`config.mk`:
```
export PLATFORM = ihp-sg13g2
export DESIGN_NAME = genreg_bus_master
export DESIGN_NICKNAME = d
export VERILOG_FILES = /design/src/rtl/genreg_bus_master.sv
export SDC_FILE = /design/constraint.sdc
export NUM_CORES = 1
export LEC_CHECK = 0
export BUFFER_PORTS_ARGS = -buffer_cell sg13g2_buf_2
export CAP_MARGIN = 5
export CORE_ASPECT_RATIO = 2
export CORE_MARGIN = 35
export CORE_UTILIZATION = 35
export CTS_CLUSTER_DIAMETER = 150
export DETAILED_ROUTE_END_ITERATION = 16
export SYNTH_ARGS = -nofsm -noshare
export SYNTH_HDL_FRONTEND = slang
export SYNTH_SLANG_ARGS = --single-unit
```
`constraint.sdc`:
```
create_clock -name clk -period 2.6 [get_ports clk]
set_input_delay 0.52 -clock clk [delete_from_list [all_inputs] [get_ports clk]]
set_output_delay 0.52 -clock clk [all_outputs]
set_load 0.005 [all_outputs]
```
`src/rtl/genreg_bus_master.sv`:
```
// Initiator for the generic register bus: turns host read/write burst commands into one-cycle
// select strobes. Optional fixed-address bursts are enabled by the macro GENREG_FIXED_ADDR_EN.
module genreg_bus_master #(
    parameter int RD_LATENCY = 1
) (
    input  logic        clk,
    input  logic        reset,
    input  logic        cmd_valid,
    output logic        cmd_ready,
    input  logic        cmd_rd,
    input  logic [15:0] cmd_addr,
    input  logic [7:0]  cmd_len,
`ifdef GENREG_FIXED_ADDR_EN
    input  logic        cmd_fixed,
`endif
    input  logic        wdata_valid,
    output logic        wdata_ready,
    input  logic [31:0] wdata,
    output logic        rdata_valid,
    input  logic        rdata_ready,
    output logic [31:0] rdata,
    output logic        rdata_last,
    output logic [31:0] addr_ctrl,
    output logic [31:0] bus_wdata,
    input  logic [31:0] bus_rdata,
    output logic        busy,
    output logic [7:0]  debug
);

    // Every host stream (cmd, wdata, rdata) transfers on a rising edge where valid and
    // ready are both high; valid never waits on ready, and the sender holds its payload until then.

    typedef enum logic [2:0] {
        IDLE    = 3'd0,
        WR_WAIT = 3'd1,
        STROBE  = 3'd2,
        RD_WAIT = 3'd3,
        RSP     = 3'd4
    } state_t;

    localparam logic [1:0] LAT_INIT = 2'(RD_LATENCY - 1);

    state_t      state;
    logic [15:0] addr;
    logic        rd;
    logic        fixed;
    logic [7:0]  beats_left;
    logic [1:0]  lat_cnt;
    logic [15:0] next_addr;

    assign cmd_ready = (state == IDLE);
    assign next_addr = fixed ? addr : addr + 16'd1;
    assign debug     = {state, 1'b0, beats_left[3:0]};

`ifdef GENREG_FIXED_ADDR_EN
    always_ff @(posedge clk or posedge reset) begin
        if (reset)
            fixed <= 1'b0;
        else if (state == IDLE && cmd_valid)
            fixed <= cmd_fixed;
    end
`else
    assign fixed = 1'b0;
`endif

    always_ff @(posedge clk or posedge reset) begin
        if (reset) begin
            state       <= IDLE;
            addr        <= 16'd0;
            rd          <= 1'b0;
            beats_left  <= 8'd0;
            lat_cnt     <= 2'd0;
            addr_ctrl   <= 32'd0;
            bus_wdata   <= 32'd0;
            rdata       <= 32'd0;
            rdata_valid <= 1'b0;
            rdata_last  <= 1'b0;
            wdata_ready <= 1'b0;
            busy        <= 1'b0;
        end else begin
            case (state)
                IDLE: begin
                    if (cmd_valid) begin
                        addr       <= cmd_addr;
                        rd         <= cmd_rd;
                        beats_left <= cmd_len;
                        busy       <= 1'b1;
                        if (cmd_rd) begin
                            addr_ctrl <= {cmd_addr, 14'd0, 2'b11};
                            state     <= STROBE;
                        end else begin
                            wdata_ready <= 1'b1;
                            state       <= WR_WAIT;
                        end
                    end
                end
                WR_WAIT: begin
                    if (wdata_valid) begin
                        bus_wdata   <= wdata;
                        addr_ctrl   <= {addr, 14'd0, 2'b01};
                        wdata_ready <= 1'b0;
                        state       <= STROBE;
                    end
                end
                STROBE: begin
                    // Select lives for exactly this one cycle; the address/direction bits stay put.
                    addr_ctrl[0] <= 1'b0;
                    if (rd) begin
                        lat_cnt <= LAT_INIT;
                        state   <= RD_WAIT;
                    end else if (beats_left == 8'd0) begin
                        busy  <= 1'b0;
                        state <= IDLE;
                    end else begin
                        addr        <= next_addr;
                        beats_left  <= beats_left - 8'd1;
                        wdata_ready <= 1'b1;
                        state       <= WR_WAIT;
                    end
                end
                RD_WAIT: begin
                    if (lat_cnt == 2'd0) begin
                        rdata       <= bus_rdata;
                        rdata_valid <= 1'b1;
                        rdata_last  <= (beats_left == 8'd0);
                        state       <= RSP;
                    end else begin
                        lat_cnt <= lat_cnt - 2'd1;
                    end
                end
                RSP: begin
                    if (rdata_ready) begin
                        rdata_valid <= 1'b0;
                        rdata_last  <= 1'b0;
                        if (beats_left == 8'd0) begin
                            busy  <= 1'b0;
                            state <= IDLE;
                        end else begin
                            addr       <= next_addr;
                            beats_left <= beats_left - 8'd1;
                            addr_ctrl  <= {next_addr, 14'd0, 2'b11};
                            state      <= STROBE;
                        end
                    end
                end
                default: begin
                    busy  <= 1'b0;
                    state <= IDLE;
                end
            endcase
        end
    end

endmodule

```
==> results.sh, run 1 <==
export IMPL_final_hold_violation_count=0
export IMPL_hp_start="rdata_valid"
export IMPL_synth_yosys_seq_area_share=0.5352
export IMPL_final_min_clock_period_ns=1.806
export IMPL_setup_viol=0
export IMPL_fin_skew_ns=0.004768
export IMPL_fin_ws_ns=0.7938
export IMPL_preCtsSetupSlack_ns=0.7091
export IMPL_via_count=5163
export IMPL_ant_nets=0
export IMPL_cp_top_family="buffers and inverters"
export IMPL_die_w_um=193.2
export IMPL_critPathKind="flip-flop to primary output"
export IMPL_dr_wl_metal4_mm=1.199
export IMPL_placed_cell_area_um2=12230
export IMPL_cts_sinks=116
export IMPL_fin_crit_sh=0.6947
export IMPL_clock_latency_ns=0.37
export IMPL_cts_resized=0
export IMPL_synth_cell_types=33
export IMPL_synth_compound_area_frac=0.1361
export IMPL_place_congestion=0.6084
export IMPL_htree_levels=5
export IMPL_tap_cells=0
export IMPL_worst_pin_slew_ns=0.5275
export IMPL_drc=0
export IMPL_crit_path_end_kind="primary output"
export IMPL_cts_hold_buffers_added=0
export IMPL_grt_max_degree=17
export IMPL_start_util=0.3572
export IMPL_p_per_area_nw_per_um2=683.5
export IMPL_cts_setup_buffers=0
export IMPL_synth_avg_cell_area_um2=18.40
export IMPL_metal3_length_mm=14.58
export IMPL_netlist_area_um2=10620
export IMPL_maxCapViolCount=0
export IMPL_drtPass1Iterations=4
export IMPL_synth_comb_area_leader="compound AO/OA/AOI/OAI gates"
export IMPL_io_pins=203
export IMPL_path_common_cell="buf_1"
export IMPL_clockRootBuffer="buf_8"
export IMPL_grt_pass1_wl_mm=41.54
export IMPL_fin_util=0.4644
export IMPL_ys_warn_count=1
export IMPL_antenna_found_initial=0
export IMPL_cp_start_kind="flip-flop"
export IMPL_grt_pass1_vias=5220
export IMPL_final_nets=917
export IMPL_vias_per_cell=6.198
export IMPL_cp_cell_sequence="buf_1 > buf_1 > nor3_1 > buf_2"
export IMPL_row_count=64
export IMPL_hold_slack_ns=0.2870
export IMPL_drt_iter0_drc=333
export IMPL_path_buf_inv=3
export IMPL_violations="max-fanout violations"
export IMPL_synth_main_ff_cell="dfrbpq_1"
export IMPL_layout_cells_non_filler=833
export IMPL_fin_tns_setup_ns=0
export IMPL_ir_drop_mv=6.206
export IMPL_crit_arrival_ns=1.29
export IMPL_numCtsBuffers=49
export IMPL_finalInstanceArea_um2=13800
export IMPL_syn2layout_area_growth_pct=29.99
export IMPL_whs_path_depth=2
export IMPL_grt_setup_unrepaired="no"
export IMPL_die_area_um2=61110
export IMPL_ff2ff_setup_slack_ns=0.82
export IMPL_wl_metal2_mm=13.61
export IMPL_ys_ff_latch=116
export IMPL_outcome="complete, but fails checks"
export IMPL_die_height_um=316.3
export IMPL_clk_pin_slew_ns=0.02
export IMPL_finalPower_mw=9.435
export IMPL_ff2ff_path_depth=7
export IMPL_drive_gt1_frac=0.3001
export IMPL_drv_fanout=1
export IMPL_drv_slew=0
export IMPL_slew_headroom=0.7896
export IMPL_cpPeakStageDelay_ns=0.23
export IMPL_yosys_mux_area_fraction=0.1230
export IMPL_dp_cells=772
export IMPL_r2r_end="addr_ctrl[30]"
export IMPL_final_cell_mix="buf_2, dfrbpq_1, mux2_1, o21ai_1, buf_1"
export IMPL_layout_commonest_cell="buf_2"
export IMPL_crit_slowest_cell="dfrbpq_1"
export IMPL_hold_class="flip-flop to flip-flop"
export IMPL_port_buffers=187
export IMPL_synth_cells=577
export IMPL_wire_per_inst_um=35.29
export IMPL_synth_simple_area_share=0.1206
export IMPL_max_freq_mhz=553.7
export IMPL_clockBufferDepth=3
export IMPL_cp_required_ns=2.08
export IMPL_hold_path_end="rdata_valid"
export IMPL_grt_use_total=0.06357
export IMPL_critPathMaxFanout=8
export IMPL_drt_wl_total_mm=29.40
export IMPL_synth_xor_area_frac=0.009569
export IMPL_timing_rr_start="state[2]"
export IMPL_p_leak_nw=1102
export IMPL_core_area_um2=29730
export IMPL_grt_ovfl_total=0
export IMPL_cts_tree="done"
export IMPL_dpl_hpwl_mm=24.28
export IMPL_diodes=0
==> Yosys cell counts (3+ instances only) <==
master,number,area (um^2)
dfrbpq_1,116,5683
mux2_1,72,1306
o21ai_1,65,589.7
a21oi_1,41,372.0
buf_1,35,254.0
nor2_1,32,232.2
nand2_1,27,196.0
a22oi_1,24,260.4
buf_2,24,217.7
inv_1,24,130.6
nand3_1,17,154.2
a221oi_1,10,145.2
and2_1,10,90.72
buf_4,10,145.2
nand4_1,10,108.9
nor3_1,9,81.65
nor2b_1,6,54.43
xnor2_1,6,87.09
a21o_1,5,63.50
and3_1,5,63.50
nand2b_1,5,45.36
nor4_1,5,54.43
and4_1,3,43.55
nor4_2,3,65.32
==> report_power, final <==
part           switching [mW]  total (mW)  internal, mW
sequential              0.358        3.99          3.64
clock                   0.719        2.55          1.83
combinational            1.56        2.89          1.33
total                    2.64        9.44          6.80
==> flip-flops by register name, summed over array words and instances, names as in the netlist <==
signal / cells
rdata: 32
state: 3
bus_wdata: 32
addr: 16
rdata_valid: 1
lat_cnt: 2
wdata_ready: 1
rdata_last: 1
busy: 1
addr_ctrl: 18
beats_left: 8
rd: 1
==> layer usage <==
metal	up-vias	GRT usage	part of all wire
Metal4	2	0.001580	0.041
Metal3	138	0.1080	0.50
Metal2	2404	0.1485	0.46
Metal5	-	0	0.00034
Metal1	2619	-	-
==> worst min-delay path: cells and delay by family (launching register included) <==
family,cells,cell delay (ns)
DFF,1,0.18
and+or+nand+nor,2,0.08
==> worst max-delay path by stage <==
stage | from | endpoint | slack [ns] | depth (start not counted)
after global placement | cmd_valid | addr_ctrl[21] | 0.73 | 6
after floorplan | reset | addr[0] | 0.86 | 1
after CTS | state[0] | cmd_ready | 0.76 | 4
final | state[0] | cmd_ready | 0.79 | 4
after global routing | state[2] | addr[6] | 0.61 | 10
after detailed placement | cmd_valid | addr_ctrl[21] | 0.71 | 6
==> final cells by class <==
cell class	instances	area (um^2)
Fill cell	1705	15920
Sequential cell	116	5683
Multi-Input combinational cell	365	4135
Timing Repair Buffer	252	2175
Clock buffer	49	1504
Inverter	24	132.5
Tie cell	15	108.9
Clock inverter	12	65.32
==> cell families after synthesis <==
kind of cell    after synthesis
xor+xnor                      7
flops                       116
mux                          72
simple gates                140
compound gates              146
buf+inv                      95
other cells                   1
(Power assumes the default switching activity.)
==> run 2: changes to the inputs <==
==> constraint.sdc (replaced) <==
create_clock -name clk -period 1.5 [get_ports clk]
set_input_delay 0.3 -clock clk [delete_from_list [all_inputs] [get_ports clk]]
set_output_delay 0.3 -clock clk [all_outputs]
set_load 0.005 [all_outputs]
==> results.sh, run 2 (same netlist as run 1, synthesis figures left out) <==
export IMPL_via_count=5264
export IMPL_fin_util=0.4769
export IMPL_clk_pin_slew_ns=0.02
export IMPL_final_nets=947
export IMPL_cts_sinks=116
export IMPL_fill_cells=1752
export IMPL_wl_metal2_mm=14.83
export IMPL_port_buffers=187
export IMPL_row_count=64
export IMPL_cts_tree="done"
export IMPL_p_per_area_nw_per_um2=1181
export IMPL_start_util=0.3572
export IMPL_grt_max_degree=17
export IMPL_wire_per_inst_um=35.25
export IMPL_ff2ff_setup_slack_ns=0.12
export IMPL_syn2layout_area_growth_pct=33.50
export IMPL_die_height_um=316.3
export IMPL_die_w_um=193.2
export IMPL_vias_per_cell=6.100
export IMPL_cp_required_ns=1.20
export IMPL_htree_levels=5
export IMPL_critPathKind="flip-flop to primary output"
export IMPL_drtPass1Iterations=5
export IMPL_crit_slowest_cell="dfrbpq_1"
export IMPL_setup_viol=0
export IMPL_fin_skew_ns=0.008886
export IMPL_cpPeakStageDelay_ns=0.22
export IMPL_p_leak_nw=1076
export IMPL_path_buf_inv=3
export IMPL_drv_slew=0
export IMPL_io_pins=203
export IMPL_place_congestion=0.5815
export IMPL_finalInstanceArea_um2=14180
export IMPL_max_freq_mhz=702.4
export IMPL_hold_class="input pin to flip-flop"
export IMPL_clock_latency_ns=0.37
export IMPL_drt_wl_total_mm=30.42
export IMPL_grt_ovfl_total=0
export IMPL_fin_crit_sh=0.9492
export IMPL_drc=0
export IMPL_worst_pin_slew_ns=0.2545
export IMPL_layout_commonest_cell="buf_2"
export IMPL_outcome="complete, but fails checks"
export IMPL_ir_drop_mv=12.01
export IMPL_slew_headroom=0.8985
export IMPL_grt_use_total=0.06563
export IMPL_antenna_found_initial=0
export IMPL_dr_wl_metal4_um=900
export IMPL_ant_nets=0
export IMPL_tap_cells=0
export IMPL_drive_gt1_frac=0.3221
export IMPL_maxCapViolCount=0
export IMPL_grt_pass1_vias=5341
export IMPL_reg_largest_list="bus_wdata x32, rdata x32, addr_ctrl x18"
export IMPL_crit_path_end_kind="primary output"
export IMPL_final_min_clock_period_ns=1.424
export IMPL_metal3_length_mm=14.69
export IMPL_final_hold_violation_count=0
export IMPL_clockRootBuffer="buf_8"
export IMPL_final_cell_mix="buf_2, dfrbpq_1, mux2_1, o21ai_1, buf_1"
export IMPL_die_area_um2=61110
export IMPL_clockBufferDepth=3
export IMPL_grt_pass1_wl_mm=42.90
export IMPL_core_area_um2=29730
export IMPL_critPathMaxFanout=8
export IMPL_numCtsBuffers=49
export IMPL_dpl_hpwl_mm=24.61
export IMPL_drt_iter0_drc=337
export IMPL_violations="max-fanout violations"
export IMPL_crit_arrival_ns=1.12
export IMPL_diodes=0
export IMPL_path_common_cell="buf_2"
export IMPL_cp_top_family="buffers and inverters"
export IMPL_cp_cell_sequence="buf_2 > buf_2 > nor3_2 > buf_2"
export IMPL_placed_cell_area_um2=12580
export IMPL_cp_start_kind="flip-flop"
export IMPL_drv_fanout=1
export IMPL_grt_setup_unrepaired="yes"
run 2: repair_timing:
action,4_1_cts,5_1_grt
gates resized for setup,3,4
setup endpoints to repair,3,6
setup buffers,1,0
pin swaps,1,0
hold buffers,0,0
run 2: cell type report:
type,count,area [um^2],share of cell area
Sequential cell,116,5683,0.4008
Multi-Input combinational cell,365,4146,0.2924
Timing Repair Buffer,282,2535,0.1788
Clock buffer,49,1504,0.1061
Inverter,24,136.1,0.009598
Tie cell,15,108.9,0.007679
Clock inverter,12,65.32,0.004607
run 2: tightest hold or removal path, cell delays in order:
cell and delay [ns]:
buf_2 0.06, nand2_1 0.03, o21ai_1 0.05
run 2: final timing paths:
kind	from	end	cells past startpoint
setup / recovery	state[0]	cmd_ready	4
hold / removal	cmd_len[7]	beats_left[7]	3
setup reg to reg	addr[6]	addr_ctrl[27]	8
hold reg to reg	wdata_ready	wdata_ready	2
max in group asynchronous	reset	bus_wdata[18]	4
min in group asynchronous	reset	bus_wdata[7]	2
run 2: report_power, final:
| part | internal [mW] | total, mW | switching, mW |
|---|---|---|---|
| Combinational | 2.59 | 5.35 | 2.75 |
| Clock | 3.18 | 4.44 | 1.26 |
| Sequential | 6.30 | 6.96 | 0.653 |
run 2: through the flow:
stage | total power [mW] | setup TNS (ns) | setup WS (ns) | hold WS [ns] | instances
6_report | 16.74 | 0 | 0.07623 | 0.1147 | 863
5_1_grt | 17.68 | -0.006505 | -0.006505 | 0.08582 | 863
4_1_cts | 16.87 | 0 | 0.01941 | 0.09208 | 863
3_5_place_dp | 12.29 | 0 | 0.006863 | 0.2843 | 801
3_3_place_gp | 12.23 | 0 | 0.07467 | 0.2769 | 801
2_1_floorplan | 10.02 | 0 | 0.3272 | 0.2651 | 591
run 2: per-layer routing:
metal   share of wire  up-vias  GRT usage
Metal5              0        -          0
Metal4          0.030        0  0.0007180
Metal3           0.48      136     0.1087
Metal2           0.49     2459     0.1577
Metal1              -     2669          -
==> run 3: changes to the inputs <==
--- a/config.mk
+++ b/config.mk
@@ -12,6 +12,8 @@
 export CORE_UTILIZATION = 35
 export CTS_CLUSTER_DIAMETER = 150
 export DETAILED_ROUTE_END_ITERATION = 16
+export MAX_ROUTING_LAYER = Metal4
+export PLACE_DENSITY = 0.66
 export SYNTH_ARGS = -nofsm -noshare
 export SYNTH_HDL_FRONTEND = slang
 export SYNTH_SLANG_ARGS = --single-unit
==> results.sh, run 3 (same netlist as run 1, synthesis figures left out) <==
export IMPL_tap_cells=0
export IMPL_grt_use_total=0.08885
export IMPL_hold_class="input pin to flip-flop"
export IMPL_maxCapViolCount=0
export IMPL_core_area_um2=29730
export IMPL_ant_nets=0
export IMPL_die_w_um=193.2
export IMPL_grt_pass1_wl_mm=41.82
export IMPL_seq_power_share=0.413
export IMPL_final_min_clock_period_ns=1.402
export IMPL_htree_levels=5
export IMPL_fill_cells=1730
export IMPL_finalInstanceArea_um2=14210
export IMPL_via_count=5169
export IMPL_drtPass1Iterations=4
export IMPL_cp_start_kind="flip-flop"
export IMPL_violations="max-fanout violations"
export IMPL_diodes=0
export IMPL_worst_pin_slew_ns=0.3155
export IMPL_fin_skew_ns=0.007378
export IMPL_layout_cells_non_filler=869
export IMPL_grt_pass1_vias=5201
export IMPL_max_freq_mhz=713.3
export IMPL_drv_slew=0
export IMPL_drt_wl_total_mm=30.05
export IMPL_drt_iter0_drc=249
export IMPL_cp_required_ns=1.73
export IMPL_final_hold_violation_count=0
export IMPL_ff2ff_setup_slack_ns=0.1
export IMPL_cts_sinks=116
export IMPL_clkPwrFrac=0.264
export IMPL_drv_fanout=1
export IMPL_placed_cell_area_um2=12600
export IMPL_cp_cell_sequence="buf_2 > a21oi_1 > a221oi_1 > o21ai_1 > nor4_1 > nor2_1"
export IMPL_ff2ff_path_depth=6
export IMPL_drc=0
export IMPL_cts_tree="done"
export IMPL_whs_path_depth=3
export IMPL_clockRootBuffer="buf_8"
export IMPL_drive_gt1_frac=0.3199
export IMPL_numCtsBuffers=49
export IMPL_crit_arrival_ns=1.64
export IMPL_timing_rr_start="state[2]"
export IMPL_die_height_um=316.3
export IMPL_slew_headroom=0.8742
export IMPL_fin_crit_sh=0.9346
export IMPL_comb_power_share=0.322
export IMPL_p_sw_frac=0.2781
export IMPL_port_buffers=187
export IMPL_start_util=0.3572
export IMPL_reg_largest_list="bus_wdata x32, rdata x32, addr_ctrl x18"
export IMPL_place_congestion=0.7198
export IMPL_switchingPower_mw=4.648
export IMPL_setup_viol=0
export IMPL_p_leak_nw=1075
export IMPL_layout_commonest_cell="buf_2"
export IMPL_outcome="complete, but fails checks"
export IMPL_grt_max_degree=17
export IMPL_grt_ovfl_total=0
export IMPL_wire_per_inst_um=34.57
export IMPL_fin_util=0.4779
export IMPL_clk_pin_slew_ns=0.03
export IMPL_r2r_end="addr_ctrl[27]"
export IMPL_vias_per_cell=5.948
export IMPL_dp_cells=806
export IMPL_critPathKind="flip-flop to flip-flop"
export IMPL_hp_start="cmd_len[7]"
export IMPL_row_count=64
export IMPL_dpl_hpwl_mm=24.86
export IMPL_syn2layout_area_growth_pct=33.78
export IMPL_crit_slowest_cell="nor4_1"
export IMPL_crit_path_end_kind="flip-flop"
export IMPL_clock_latency_ns=0.37
export IMPL_clockBufferDepth=3
export IMPL_hold_path_end="beats_left[7]"
export IMPL_final_nets=953
export IMPL_critPathMaxFanout=8
export IMPL_p_int_mw=12.07
export IMPL_p_per_area_nw_per_um2=1177
export IMPL_antenna_found_initial=0
export IMPL_cpPeakStageDelay_ns=0.33
export IMPL_final_cell_mix="buf_2, dfrbpq_1, mux2_1, buf_1, o21ai_1"
export IMPL_die_area_um2=61110
export IMPL_io_pins=203
export IMPL_ir_drop_mv=9.980
run 3: cell count changes in the layout (fill, tap and decap cells not counted), sizes merged:
cell,before,now
buf,331,337
run 3: timing repair:
item,CTS,global route
endpoints found under the setup margin,1,11
pin swaps,1,1
endpoints found under the hold margin,0,0
setup buffers,1,1
resized for setup,1,6
hold buffers,0,0
run 3: power by group through the flow:
stage / clock network [mW] / registers (mW) / logic (mW)
floorplan: 0 / 6.77 / 3.25
detailed placement: 0 / 6.93 / 5.37
CTS: 4.47 / 6.92 / 5.43
global route: 4.64 / 7.04 / 5.95
global placement: 0 / 6.90 / 5.33
finish: 4.42 / 6.91 / 5.39
run 3: final cells by class:
class,count,area [um^2],share of cell area
inverters,24,136.1,0.009579
repair buffers,288,2556,0.1799
flip-flops and latches,116,5683,0.4000
tie cells,15,108.9,0.007663
multi-input cells,365,4153,0.2923
clock buffers,49,1504,0.1059
clock inverters,12,65.32,0.004598
run 3: worst max-delay path: cells and delay by family (launching register included):
kind,cells,cell delay [ns]
flip-flops,1,0.26
AND/OR/NAND/NOR,2,0.40
buffers and inverters,1,0.17
AO/OA/AOI/OAI,3,0.44
run 3: stage by stage:
step	power, mW	setup TNS [ns]	setup slack, ns	hold WS [ns]
2_1_floorplan	10.02	0	0.3272	0.2651
3_3_place_gp	12.23	0	0.01126	0.2799
3_5_place_dp	12.30	-0.03916	-0.01412	0.2810
4_1_cts	16.82	0	0.001571	0.08610
5_1_grt	17.63	-0.1066	-0.03133	0.08220
6_report	16.71	0	0.09813	0.1085
run 3: per-layer routing:
metal,share of wire,routed length (um),global-route usage
Metal5,0,0,-
Metal2,0.50,14920,0.1562
Metal3,0.47,14120,0.1050
Metal4,0.033,1002,0.001221
run 3: worst max path at each step:
stage,startpoint,end,cells after the start
final,state[2],addr_ctrl[27],6
after global routing,state[2],addr_ctrl[0],9
after CTS,state[0],cmd_ready,4
after detailed placement,cmd_valid,addr_ctrl[16],8
after global placement,cmd_valid,addr_ctrl[20],8
after floorplan,state[0],addr_ctrl[18],8
